**src/rtl/proc_pkg.sv**
```systemverilog
// Shared processor-block package.
// Holds the FSM state encoding used by the sequential divider and the
// default operand width used by div and div_step.
package proc_pkg;

    localparam int DEFAULT_N_BIT = 4;

    typedef enum logic [1:0] {
        IDLE = 2'd0,
        CALC = 2'd1,
        DONE = 2'd2
    } state_t;

endpackage

```
**src/rtl/div_step.sv**
```systemverilog
// One restoring shift-subtract step of the divider.
// The partial remainder is shifted left and the next dividend bit enters at
// the bottom. If the divisor fits, it is subtracted and the quotient bit is 1.
// Otherwise the shifted value is kept (restored) and the quotient bit is 0.
//
// Ports:
//   rem_in   [N_BIT-1:0]  partial remainder before this step (always < divisor)
//   divisor  [N_BIT-1:0]  divisor magnitude
//   dvd_bit               next dividend bit, MSB first
//   rem_out  [N_BIT-1:0]  partial remainder after this step
//   q_bit                 quotient bit produced by this step
module div_step
    import proc_pkg::*;
#(
    parameter int N_BIT = DEFAULT_N_BIT
) (
    input  logic [N_BIT-1:0] rem_in,
    input  logic [N_BIT-1:0] divisor,
    input  logic             dvd_bit,
    output logic [N_BIT-1:0] rem_out,
    output logic             q_bit
);

    logic [N_BIT:0] shifted;

    always_comb begin
        shifted = {rem_in, dvd_bit};
        q_bit   = (shifted >= {1'b0, divisor});
        // The true difference is below the divisor, so N_BIT-bit modular
        // subtraction is exact even when shifted has its top bit set.
        rem_out = q_bit ? (shifted[N_BIT-1:0] - divisor) : shifted[N_BIT-1:0];
    end

endmodule

```
**src/rtl/div.sv**
```systemverilog
// Sequential restoring divider, one quotient bit per clock.
//
//   state | meaning
//   IDLE  | waiting for start; outputs hold the last result
//   CALC  | N_BIT shift-subtract steps on operand magnitudes, busy=1
//   DONE  | one cycle: results updated, valid=1; start may be accepted here
//
// Optional feature: define DIV_SIGNED_EN to enable two's-complement signed
// division selected by div_type. Without it div_type is ignored and all
// operands are treated as unsigned. The sign-correction logic is not built.
//
// Ports:
//   clk                      clock, rising edge
//   rst                      synchronous active-high reset
//   start                    division request, accepted when busy=0
//   A, B        [N_BIT-1:0]  dividend, divisor (latched on accepted start)
//   div_type                 0 unsigned, 1 signed (only with DIV_SIGNED_EN)
//   busy                     high in CALC
//   valid                    one-cycle pulse in DONE
//   quotient    [RES_SIZE-1:0]
//   remainder   [RES_SIZE-1:0]
//   div_by_zero              last result had B=0
module div
    import proc_pkg::*;
#(
    parameter int N_BIT    = DEFAULT_N_BIT,
    parameter int RES_SIZE = N_BIT
) (
    input  logic                clk,
    input  logic                rst,
    input  logic                start,
    input  logic [N_BIT-1:0]    A,
    input  logic [N_BIT-1:0]    B,
    input  logic                div_type,
    output logic                busy,
    output logic                valid,
    output logic [RES_SIZE-1:0] quotient,
    output logic [RES_SIZE-1:0] remainder,
    output logic                div_by_zero
);

    localparam int CW = $clog2(N_BIT + 1);
    localparam logic [N_BIT-1:0] ONE_N = N_BIT'(1);
    // Bits above the N_BIT result, used for sign extension into RES_SIZE.
    localparam logic [RES_SIZE-1:0] HI_MASK = ~RES_SIZE'({N_BIT{1'b1}});

    state_t            state;
    logic [N_BIT-1:0]  a_lat;
    logic [N_BIT-1:0]  dvd_sh;
    logic [N_BIT-1:0]  dvs;
    logic [N_BIT-1:0]  rem_r;
    logic [N_BIT-1:0]  q_sh;
    logic [CW-1:0]     cnt;
    logic              b_zero;

    logic [N_BIT-1:0]  a_mag;
    logic [N_BIT-1:0]  b_mag;
    logic [N_BIT-1:0]  step_rem;
    logic              step_q;
    logic [N_BIT-1:0]  q_fin;
    logic [N_BIT-1:0]  q_n;
    logic [N_BIT-1:0]  r_n;
    logic [RES_SIZE-1:0] q_res;
    logic [RES_SIZE-1:0] r_res;
    logic [RES_SIZE-1:0] a_res;

`ifdef DIV_SIGNED_EN
    logic signed_lat;
    logic neg_q;
    logic neg_r;
    logic a_neg;
    logic b_neg;
`else
    logic unused_div_type;
    assign unused_div_type = div_type;
`endif

    assign busy = (state == CALC);

    // Operand magnitudes taken straight from the inputs; latched on accept.
    always_comb begin
`ifdef DIV_SIGNED_EN
        a_neg = div_type & A[N_BIT-1];
        b_neg = div_type & B[N_BIT-1];
        a_mag = a_neg ? (~A + ONE_N) : A;
        b_mag = b_neg ? (~B + ONE_N) : B;
`else
        a_mag = A;
        b_mag = B;
`endif
    end

    div_step #(
        .N_BIT (N_BIT)
    ) u_step (
        .rem_in  (rem_r),
        .divisor (dvs),
        .dvd_bit (dvd_sh[N_BIT-1]),
        .rem_out (step_rem),
        .q_bit   (step_q)
    );

    assign q_fin = {q_sh[N_BIT-2:0], step_q};

    // Final result as it will be registered on entry to DONE. Only
    // meaningful on the last CALC cycle.
    always_comb begin
        q_n = q_fin;
        r_n = step_rem;
`ifdef DIV_SIGNED_EN
        if (neg_q) q_n = ~q_fin + ONE_N;
        if (neg_r) r_n = ~step_rem + ONE_N;
`endif
        q_res = RES_SIZE'(q_n);
        r_res = RES_SIZE'(r_n);
        a_res = RES_SIZE'(a_lat);
`ifdef DIV_SIGNED_EN
        if (signed_lat && q_n[N_BIT-1])   q_res = q_res | HI_MASK;
        if (signed_lat && r_n[N_BIT-1])   r_res = r_res | HI_MASK;
        if (signed_lat && a_lat[N_BIT-1]) a_res = a_res | HI_MASK;
`endif
        // Divide by zero: the restoring loop would already give all-ones
        // over the magnitude, but sign correction and the remainder must
        // not apply, so both are overridden here.
        if (b_zero) begin
            q_res = '1;
            r_res = a_res;
        end
    end

    always_ff @(posedge clk) begin
        if (rst) begin
            state       <= IDLE;
            valid       <= 1'b0;
            quotient    <= '0;
            remainder   <= '0;
            div_by_zero <= 1'b0;
            a_lat       <= '0;
            dvd_sh      <= '0;
            dvs         <= '0;
            rem_r       <= '0;
            q_sh        <= '0;
            cnt         <= '0;
            b_zero      <= 1'b0;
`ifdef DIV_SIGNED_EN
            signed_lat  <= 1'b0;
            neg_q       <= 1'b0;
            neg_r       <= 1'b0;
`endif
        end else begin
            valid <= 1'b0;
            case (state)
                IDLE, DONE: begin
                    if (start) begin
                        state  <= CALC;
                        a_lat  <= A;
                        dvd_sh <= a_mag;
                        dvs    <= b_mag;
                        rem_r  <= '0;
                        b_zero <= (B == '0);
                        cnt    <= CW'(N_BIT - 1);
`ifdef DIV_SIGNED_EN
                        signed_lat <= div_type;
                        neg_q      <= a_neg ^ b_neg;
                        neg_r      <= a_neg;
`endif
                    end else begin
                        state <= IDLE;
                    end
                end
                CALC: begin
                    rem_r  <= step_rem;
                    q_sh   <= q_fin;
                    dvd_sh <= {dvd_sh[N_BIT-2:0], 1'b0};
                    if (cnt == '0) begin
                        state       <= DONE;
                        valid       <= 1'b1;
                        quotient    <= q_res;
                        remainder   <= r_res;
                        div_by_zero <= b_zero;
                    end else begin
                        cnt <= cnt - CW'(1);
                    end
                end
                default: state <= IDLE;
            endcase
        end
    end

endmodule

```
**config.mk**
```make
export PLATFORM = asap7
export DESIGN_NAME = div
export DESIGN_NICKNAME = d
export VERILOG_FILES = /design/src/rtl/proc_pkg.sv /design/src/rtl/div_step.sv /design/src/rtl/div.sv
export SDC_FILE = /design/constraint.sdc
export NUM_CORES = 1
export LEC_CHECK = 0
export BUFFER_PORTS_ARGS = -buffer_cell BUFx3_ASAP7_75t_R
export CAP_MARGIN = 25
export CORE_UTILIZATION = 62
export CORNER = WC
export CTS_CLUSTER_SIZE = 40
export DETAILED_ROUTE_END_ITERATION = 10
export HOLD_SLACK_MARGIN = 15.0
export PLACE_DENSITY = 0.85
export RECOVER_POWER = 25
export SETUP_SLACK_MARGIN = 5.0
export SYNTH_ARGS = -nofsm -noshare
export SYNTH_HDL_FRONTEND = slang
export SYNTH_HIERARCHICAL = 1
export SYNTH_MINIMUM_KEEP_SIZE = 0
export SYNTH_SLANG_ARGS = --single-unit
```
**constraint.sdc**
```tcl
# times in ps, capacitances in fF
create_clock -name clk -period 1175 [get_ports clk]
set_input_delay 58.75 -clock clk [delete_from_list [all_inputs] [get_ports clk]]
set_output_delay 58.75 -clock clk [all_outputs]
set_load 1 [all_outputs]
```
=== Word level (Yosys, flattened, before mapping) ===
Index checks and enable logic that the tools add are counted.
W data, S select, Z words.

* Equality and inequality tests: 5
* Divide/modulo/power cells: 0
* Multiplexer cells: 14
* Bitwise operators: 1
* Order comparisons: 1
* Reductions and logical operators: 10
* Shift operators: 0
* Add/sub/neg operators: 2
* Multipliers: 0

{| class="wikitable"
|+ Operators with widths
! kind !! count
|-
| $mux W4 || 5
|-
| $pmux W4 S2 || 2
|-
| $mux W3 || 2
|-
| $pmux W3 S2 || 1
|-
| $reduce_and A2 Y1 || 3
|-
| $ge A5 B4 Y1 || 1
|-
| $logic_not A4 Y1 || 1
|-
| $ne A2 B2 Y1 const B || 2
|-
| $pmux W2 S2 || 1
|-
| $reduce_or A2 Y1 || 2
|-
| $sub A4 B4 Y4 || 1
|-
| $logic_not A3 Y1 || 1
|-
| $reduce_and A3 Y1 || 1
|-
| $sub A3 B1 Y3 const B || 1
|-
| $eq A2 B1 Y1 const B || 1
|-
| $eq A2 B2 Y1 const B || 1
|-
| $logic_not A2 Y1 || 1
|-
| $mux W1 || 2
|-
| $mux W2 || 1
|-
| $ne A2 B1 Y1 const B || 1
|-
| $reduce_bool A2 Y1 || 1
|-
| $not A1 Y1 || 1
|}

* Memory bits (writable): 0
* Bits in latches: 0
* Register bits after elaboration: 35
* Bits in read-only memories: 0
* Memories kept: 0
* Logic and storage cells: 45
* Input port bits: 12

=== Depth between registers and ports, before layout ===
Gate-level depths: netlist of the first run.

* Depth after elaboration: 4
* Gate-level depth with buffers: 10

=== Cells and area by module ===
The synthesis of the first run kept the hierarchy.

{| class="wikitable"
|+ Modules (own cells, without submodules)
! module !! cells each !! area an instance (um2) !! instances
|-
| div || 173 || 23.124 || 1
|-
| div_step || 30 || 2.960 || 1
|}

=== Least setup slack after synthesis of the first run ===
No wires, ideal clock.

* Kind: flip-flop to flip-flop
* From: reg rem_r[0]
* To: reg remainder[0]
* Arrival time: 433.7 ps
* Cell stages (with the launch flop): 11
* Required time: 1,145.2 ps
* Path buffers: 0
* Library setup time: 29.8 ps
* Slack: 711.5 ps
* Path through: DFFHQNx1 INVx1 INVx1 OA211x2 OA222x2 OA21x2 OR2x2 AOI22x1 NAND2x1 OA211x2 AOI211x1

* Longest elaborated chain between the ends: 3

{| class="wikitable"
|+ RTL lines
! what !! RTL line !! text
|-
| from (decl) || div.sv:51 || <nowiki>logic [N_BIT-1:0] rem_r;</nowiki>
|-
| from (signal assigned) || div.sv:172 || <nowiki>rem_r <= step_rem;</nowiki>
|-
| $ge A5 B4 Y1 || div_step.sv:28 || <nowiki>q_bit = (shifted >= {1'b0, divisor});</nowiki>
|-
| $mux W4 || div_step.sv:31 || <nowiki>rem_out = q_bit ? (shifted[N_BIT-1:0] - divisor) : shifted[N_BIT-1:0];</nowiki>
|-
| via r_n[0] || div.sv:62 || <nowiki>logic [N_BIT-1:0] r_n;</nowiki>
|-
| $mux W4 || div.sv:125 || <nowiki>if (b_zero) begin</nowiki>
|-
| to (signal assigned) || div.sv:179 || <nowiki>remainder <= r_res;</nowiki>
|-
| to (decl) || div.sv:38 || <nowiki>output logic [RES_SIZE-1:0] remainder,</nowiki>
|}

The timed path passes the listed nets, and every way through them passes these cells.
A chain may end at the register's enable or synchronous reset.

=== Worst setup path after layout of the first run ===
Ends and elaborated chain as after synthesis.

==> impl_metrics.sql, run 1 <==
INSERT INTO impl_metrics (metric_group, metric, value, unit) VALUES
('synthesis', 'synth_simple_gate_area_share', '21.1', '%'),
('final_layout', 'nNetsFinal', '231', ''),
('cts', 'cts-root-buf', 'BUFx2', ''),
('die', 'floorplan.die_area', '72.0', 'sq um'),
('grt', 'grt_util_all_layers', '7.62', '%'),
('synthesis', 'main_combinational_cell_family_by_area_after_synthesis', 'compound AO/OA/AOI/OAI gates', ''),
('power', 'vdd_ir_max', '935', 'uV'),
('synthesis', 'yosys.cell_types.count', '32', ''),
('power', 'seq_power_share', '46.0', '%'),
('cts', 'tritoncts', 'done', ''),
('sta', 'worst-slew-pin-transition', '175', 'ps'),
('synthesis', 'async_flop_share', '0', '%'),
('cts', 'ctsLongestPathBuffers', '2', ''),
('hold_path', 'hold-path-cell-count', '3', ''),
('synthesis', 'total_nets_after_synthesis', '216', ''),
('grt', 'grt_pass1_vias', '1670', ''),
('critical_path', 'cpMaxStageDelayCell', 'DFFHQNx1', ''),
('critical_path', 'reg2regPathDepth', '10', ''),
('sta', 'fin_crit_sh', '42.3', '%'),
('cts', 'cts_setup_buffers', '0', ''),
('critical_path', 'arrival', '551', 'ps'),
('die', 'rows', '23', ''),
('critical_path', 'crit_path_max_fanout', '5', ''),
('synthesis', 'syn-mean-instance-area', '0.128', 'sq um'),
('cts', 'ctsHtreeMaxLevel', '2', ''),
('grt', 'pin_count_of_the_biggest_net_entering_global_routing', '26', ''),
('sta', 'finClkSkew', '7.61', 'ps'),
('synthesis', 'synth_adder_area_share', '0.783', '%'),
('critical_path', 'worstSetupPathType', 'register to register', ''),
('detailed_routing', 'm3_length', '209', 'um'),
('cts', 'cts.reportedPaths.clkPinSlew', '50', 'ps'),
('die', 'core_area', '39.9', 'sq um'),
('sta', 'clock.fmax', '2010', 'MHz'),
('critical_path', 'worstSetupStartpointType', 'register', ''),
('run', 'drv_cap', '0', ''),
('critical_path', 'worst-r2r-setup-slack', '678', 'ps'),
('place', 'pre_cts_slack', '690', 'ps'),
('final_layout', 'post-route-util', '72.6', '%'),
('detailed_routing', 'post_detailed_route_via_to_cell_ratio', '6.38', ''),
('final_layout', 'layout-area-overhead-vs-synth', '11.0', '%'),
('place', 'numPortBuffers', '21', ''),
('sta', 'relSlewSlack', '45.2', '%'),
('place', 'place_hpwl', '310', 'um'),
('hold_path', 'worst_hold_path_type', 'input port to register', ''),
('detailed_routing', 'detailedRoute.firstPassIterationCount', '3', ''),
('cts', 'insertion_delay', '78', 'ps'),
('synthesis', 'post_synth_main_area_contributors', 'DFFHQNx1 (39%), OA211x2 (7.2%), NAND2x1 (7.0%)', ''),
('synthesis', 'synth_top_area_cell', 'DFFHQNx1', ''),
('synthesis', 'sequential_cell_area_fraction_in_the_yosys_report', '39.1', '%'),
('detailed_routing', 'drt_drc_violations_left', '0', ''),
('critical_path', 'worst_path_dominant_cell_family', 'compound AO/OA/AOI/OAI gates', ''),
('status', 'status', 'finished clean', ''),
('power', 'p_per_area', '2390', 'nW/um^2'),
('detailed_routing', 'vias', '1691', ''),
('synthesis', 'synth_top_cell_area_share', '39.1', '%'),
('detailed_routing', 'route.m4.wl', '33', 'um'),
('synthesis', 'most_instantiated_flip_flop_cell_in_the_synthesis_netlist', 'DFFHQNx1', ''),
('power', 'clockPowerShare', '32.9', '%'),
('detailed_routing', 'average_wire_per_standard_cell', '1.55', 'um'),
('sta', 'post-route-worst-setup-slack', '678', 'ps'),
('critical_path', 'worst-endpoint-required', '1229', 'ps'),
('sta', 'hold_ws', '20.6', 'ps'),
('sta', 'finalCriticalPeriod', '497', 'ps'),
('synthesis', 'complex_gate_fraction_of_the_synthesized_area', '25.9', '%'),
('grt', 'grt_first_pass_wirelength', '681', 'um'),
('synthesis', 'number_of_flip_flops_and_latches_in_the_synthesized_netlist', '35', ''),
('critical_path', 'critical_path.reg2reg.endpoint', 'remainder[0]$_SDFFE_PP0P_', ''),
('critical_path', 'path_cells', 'INVx1 > INVx1 > OA211x2 > OA222x2 > OA21x2 > OR2x2 > AOI22x1 > NAND2x1 > OA211x2 > AOI211x1', ''),
('detailed_routing', 'drt_iter0_drc', '25', ''),
('final_layout', 'fillCellCount', '226', ''),
('die', 'floorplan.initialDensity', '65.4', '%');
[worst register-to-register path, stage delays in order, from the launching register on]
cell and delay (ps):
DFFHQNx1 91, INVx1 37, INVx1 23, OA211x2 53, OA222x2 50, OA21x2 48, OR2x2 42, AOI22x1 29
NAND2x1 17, OA211x2 62, AOI211x1 22
[synth_stat cells (all sizes together), types with 4 or more instances]
master and number:
DFFHQN 35, INV 34, NAND2 23, BUF 18
OA211 16, AOI21 12, AOI211 10, OR3 8
OR2 7, AND2 6, AND3 6, AO21 6
OA21 6, NOR2 4
[power by group through the flow]
stage,registers (uW),logic [uW],clock network [uW]
after detailed placement,33.1,14.6,0
after floorplan,32.8,13.1,0
after global placement,33.0,14.3,0
final,31.9,14.6,22.8
after global routing,32.0,15.3,23.9
after CTS,31.9,14.8,22.9
[stage by stage]
step / area, sq um / total power [uW] / instances
3_3_place_gp: 27.7 / 47.3 / 252
3_5_place_dp: 27.7 / 47.6 / 252
2_1_floorplan: 26.1 / 45.9 / 203
5_1_grt: 29.0 / 71.2 / 265
4_1_cts: 29.0 / 69.6 / 263
6_report: 29.0 / 69.2 / 265
[sequential cells by signal (all words and copies together) (netlist names)]
register,flops
dvs,4
cnt,3
rem_r,4
quotient,4
valid,1
dvd_sh,4
a_lat,4
remainder,4
b_zero,1
q_sh,3
state,2
div_by_zero,1
[worst max-delay path by stage]
| stage | cells past startpoint | from | to |
|---|---|---|---|
| finish | 10 | rem_r[0]$_SDFFE_PP0P_ | remainder[0]$_SDFFE_PP0P_ |
| global route | 4 | state[0]$_SDFFE_PP0P_ | busy |
| CTS | 10 | rem_r[0]$_SDFFE_PP0P_ | remainder[0]$_SDFFE_PP0P_ |
| detailed placement | 10 | rem_r[0]$_SDFFE_PP0P_ | remainder[0]$_SDFFE_PP0P_ |
| global placement | 10 | rem_r[0]$_SDFFE_PP0P_ | remainder[0]$_SDFFE_PP0P_ |
| floorplan | 10 | rem_r[0]$_SDFFE_PP0P_ | remainder[0]$_SDFFE_PP0P_ |
[cells by family (layout without fill, tap and decap cells)]
group | after synthesis | count (layout)
AND/OR/NAND/NOR | 59 | 59
AO/OA/AOI/OAI | 54 | 54
buffers and inverters | 52 | 68
XOR/XNOR | 2 | 2
adder cells (fa/ha/maj) | 1 | 1
flip-flops | 35 | 35
[timing repair]
action	4_1_cts	5_1_grt
endpoints found under the setup margin	0	0
gates resized for setup	0	0
hold buffers	3	2
endpoints found under the hold margin	2	2
[layout by cell type (no fill, tap or decap), types with 4 or more instances in the layout]
| cell type | instances |
|---|---|
| NAND2x1 | 22 |
| AND3x1 | 4 |
| DFFHQNx1 | 35 |
| AOI21x1 | 12 |
| OR2x2 | 6 |
| INVx1 | 31 |
| BUFx3 | 12 |
| AO21x1 | 6 |
| NOR2x1 | 4 |
| OR3x1 | 8 |
| AND2x2 | 6 |
| BUFx2 | 20 |
| OA211x2 | 16 |
| OA21x2 | 6 |
| AOI211x1 | 10 |
[layer usage]
| metal | vias up | share of wire [%] | track usage (%) |
|---|---|---|---|
| M4 | 14 | 8.0 | 3.45 |
| M3 | 57 | 51 | 16.4 |
| M5 | 0 | 2.4 | 2.06 |
| M7 | - | 0 | 0 |
| M6 | 0 | 0 | 0 |
| M1 | 694 | - | - |
| M2 | 926 | 38 | 15.1 |
[final cells by class]
class	count	area [sq um]	area share [%]
inverters	34	1.55	5.34
clock buffers	8	1.08	3.73
flip-flops and latches	35	10.2	35.2
well taps	46	1.34	4.63
multi-input cells	116	12.7	43.9
repair buffers	26	2.07	7.15
No activity file was read; power rests on OpenSTA's default activity.
==> run 2: changes to the inputs <==
Settings changed: CORE_UTILIZATION 62 to 52, PLACE_DENSITY 0.85 to 0.77.
Clock period 1175 ps to 409 ps, I/O delays scaled along.
==> impl_metrics.sql, run 2 (same netlist as run 1, synthesis figures left out) <==
INSERT INTO impl_metrics (metric_group, metric, value, unit) VALUES
('sta', 'final-setup-viol-count', '8', ''),
('detailed_routing', 'route.m4.wl', '31', 'um'),
('detailed_routing', 'm2_wire_length', '179', 'um'),
('detailed_routing', 'detailedRoute.firstPassIterationCount', '3', ''),
('power', 'p_per_area', '6350', 'nW/um^2'),
('cts', 'tritoncts', 'done', ''),
('sta', 'hold_viol', '0', ''),
('final_layout', 'number_of_diodes_added_for_antenna_fixing', '0', ''),
('grt', 'grt_util_all_layers', '7.36', '%'),
('detailed_routing', 'drt_wl_total', '437', 'um'),
('status', 'status', 'finished, violations left', ''),
('detailed_routing', 'vias', '1821', ''),
('detailed_routing', 'm3_length', '207', 'um'),
('sta', 'post-route-worst-setup-slack', '-50.0', 'ps'),
('sta', 'timing.final.max_slew_violations', '0', ''),
('place', 'place_hpwl', '315', 'um'),
('detailed_routing', 'post_detailed_route_via_to_cell_ratio', '6.03', ''),
('place', 'cell_area_reported_after_detailed_placement', '29.3', 'sq um'),
('final_layout', 'layout-area-overhead-vs-synth', '21.6', '%'),
('detailed_routing', 'highest-signal-layer', 'M5', ''),
('die', 'floorplan.initialDensity', '55.0', '%'),
('status', 'violations', 'setup timing', ''),
('sta', 'fin_crit_sh', '112', '%'),
('cts', 'ctsLongestPathBuffers', '2', ''),
('cts', 'cts.reportedPaths.clkPinSlew', '56', 'ps'),
('die', 'dieWidth', '9.08', 'um'),
('detailed_routing', 'drt_iter0_drc', '13', ''),
('sta', 'grt_setup_unrepaired', 'true', ''),
('sta', 'relSlewSlack', '45.0', '%'),
('die', 'floorplan.die_area', '82.5', 'sq um'),
('detailed_routing', 'drt_drc_violations_left', '0', ''),
('place', 'numPortBuffers', '21', ''),
('final_layout', 'fillCellCount', '260', ''),
('sta', 'finClkSkew', '9.08', 'ps'),
('hold_path', 'worst_hold_path_type', 'input port to register', ''),
('critical_path', 'worstSetupStartpointType', 'register', ''),
('critical_path', 'arrival', '516', 'ps'),
('detailed_routing', 'final_antenna_net_count', '0', ''),
('final_layout', 'final_cell_mix', 'BUFx2 (49), DFFHQNx1 (35), INVx1 (30)', ''),
('grt', 'grt_remaining_overflow', '0', ''),
('final_layout', 'layout_commonest_cell', 'BUFx2', ''),
('place', 'routabilityCongestion', '0.488', ''),
('die', 'rows', '25', ''),
('die', 'ios', '23', ''),
('final_layout', 'nNetsFinal', '264', ''),
('die', 'die_y', '9.08', 'um'),
('cts', 'numClockSinks', '35', ''),
('final_layout', 'post-route-cell-area', '31.7', 'sq um'),
('critical_path', 'critPathCaptureType', 'register', ''),
('grt', 'pin_count_of_the_biggest_net_entering_global_routing', '19', ''),
('sta', 'clock.fmax', '2180', 'MHz'),
('cts', 'cts-root-buf', 'BUFx2', ''),
('die', 'core_area', '47.4', 'sq um'),
('critical_path', 'crit_path_max_fanout', '4', ''),
('final_layout', 'ratio_of_cells_with_drive_above_1_in_the_final_layout', '46.8', '%'),
('sta', 'fin_tns_setup', '-245', 'ps'),
('critical_path', 'worst-endpoint-required', '466', 'ps'),
('run', 'drv_cap', '0', ''),
('cts', 'cts_inserted_buffers', '5', ''),
('cts', 'ctsHtreeMaxLevel', '2', ''),
('cts', 'insertion_delay', '79', 'ps'),
('sta', 'worst-slew-pin-transition', '176', 'ps'),
('grt', 'grt_pass1_vias', '1779', ''),
('critical_path', 'worstSetupPathType', 'register to register', ''),
('sta', 'finalCriticalPeriod', '459', 'ps'),
('power', 'power_leakage', '0.383', 'uW'),
('grt', 'grt_first_pass_wirelength', '746', 'um'),
('detailed_routing', 'average_wire_per_standard_cell', '1.45', 'um'),
('power', 'vdd_ir_max', '1640', 'uV');
run 2: stage by stage:
step	util, %	hold slack [ps]	instances	total power (uW)	setup WS, ps
final	67.0	16.8	302	201	-50.0
after CTS	66.6	18.3	301	201	-50.2
after detailed placement	61.8	67.3	276	141	-43.1
after floorplan	-	39.2	203	131	-44.3
after global placement	61.8	65.1	276	141	-39.2
after global routing	67.0	15.4	302	207	-62.3
run 2: power by group:
group / internal, uW / switching (uW)
logic: 25.6 / 23.4
registers: 87.3 / 3.99
clock network: 33.8 / 26.8
run 2: worst paths after layout:
| path | slack [ps] | endpoint | startpoint | depth (start not counted) |
|---|---|---|---|---|
| worst max-delay path | -50 | remainder[0]$_SDFFE_PP0P_ | dvd_sh[3]$_SDFFE_PP0P_ | 10 |
| worst min-delay path | 17 | remainder[0]$_SDFFE_PP0P_ | rst | 4 |
| worst max register to register | -50 | remainder[0]$_SDFFE_PP0P_ | dvd_sh[3]$_SDFFE_PP0P_ | 10 |
| worst min register to register | 85 | remainder[0]$_SDFFE_PP0P_ | remainder[0]$_SDFFE_PP0P_ | 1 |
run 2: repair_timing:
item / CTS / global route
hold buffers: 16 / 1
setup buffers: 2 / 3
pin swaps: 6 / 4
setup endpoints to repair: 9 / 9
hold endpoints to repair: 20 / 1
gates resized for setup: 3 / 7
run 2: area by class of cell:
cell class                      instances  area [sq um]  area share (%)
Tap cell                               50          1.46            4.60
Timing Repair Buffer                   59          4.58            14.4
Clock buffer                            8         0.977            3.08
Inverter                               34          1.56            4.92
Sequential cell                        35          10.2            32.2
Multi-Input combinational cell        116          12.9            40.8
run 2: per-layer routing:
metal / vias up / GRT usage (%)
M7: - / 0
M6: 0 / 0
M5: 0 / 3.19
M4: 21 / 2.43
M3: 72 / 14.4
M2: 968 / 15.8
M1: 760 / -
run 2: worst max-delay path, cell delays in order, from the launching register on:
cell      delay [ps]
DFFHQNx1          89
INVx1             26
INVx2             14
OA211x2           54
OA222x2           49
OA21x2            45
OR2x2             39
AOI22x1           26
NAND2x1           16
OA211x2           59
AOI211x1          22
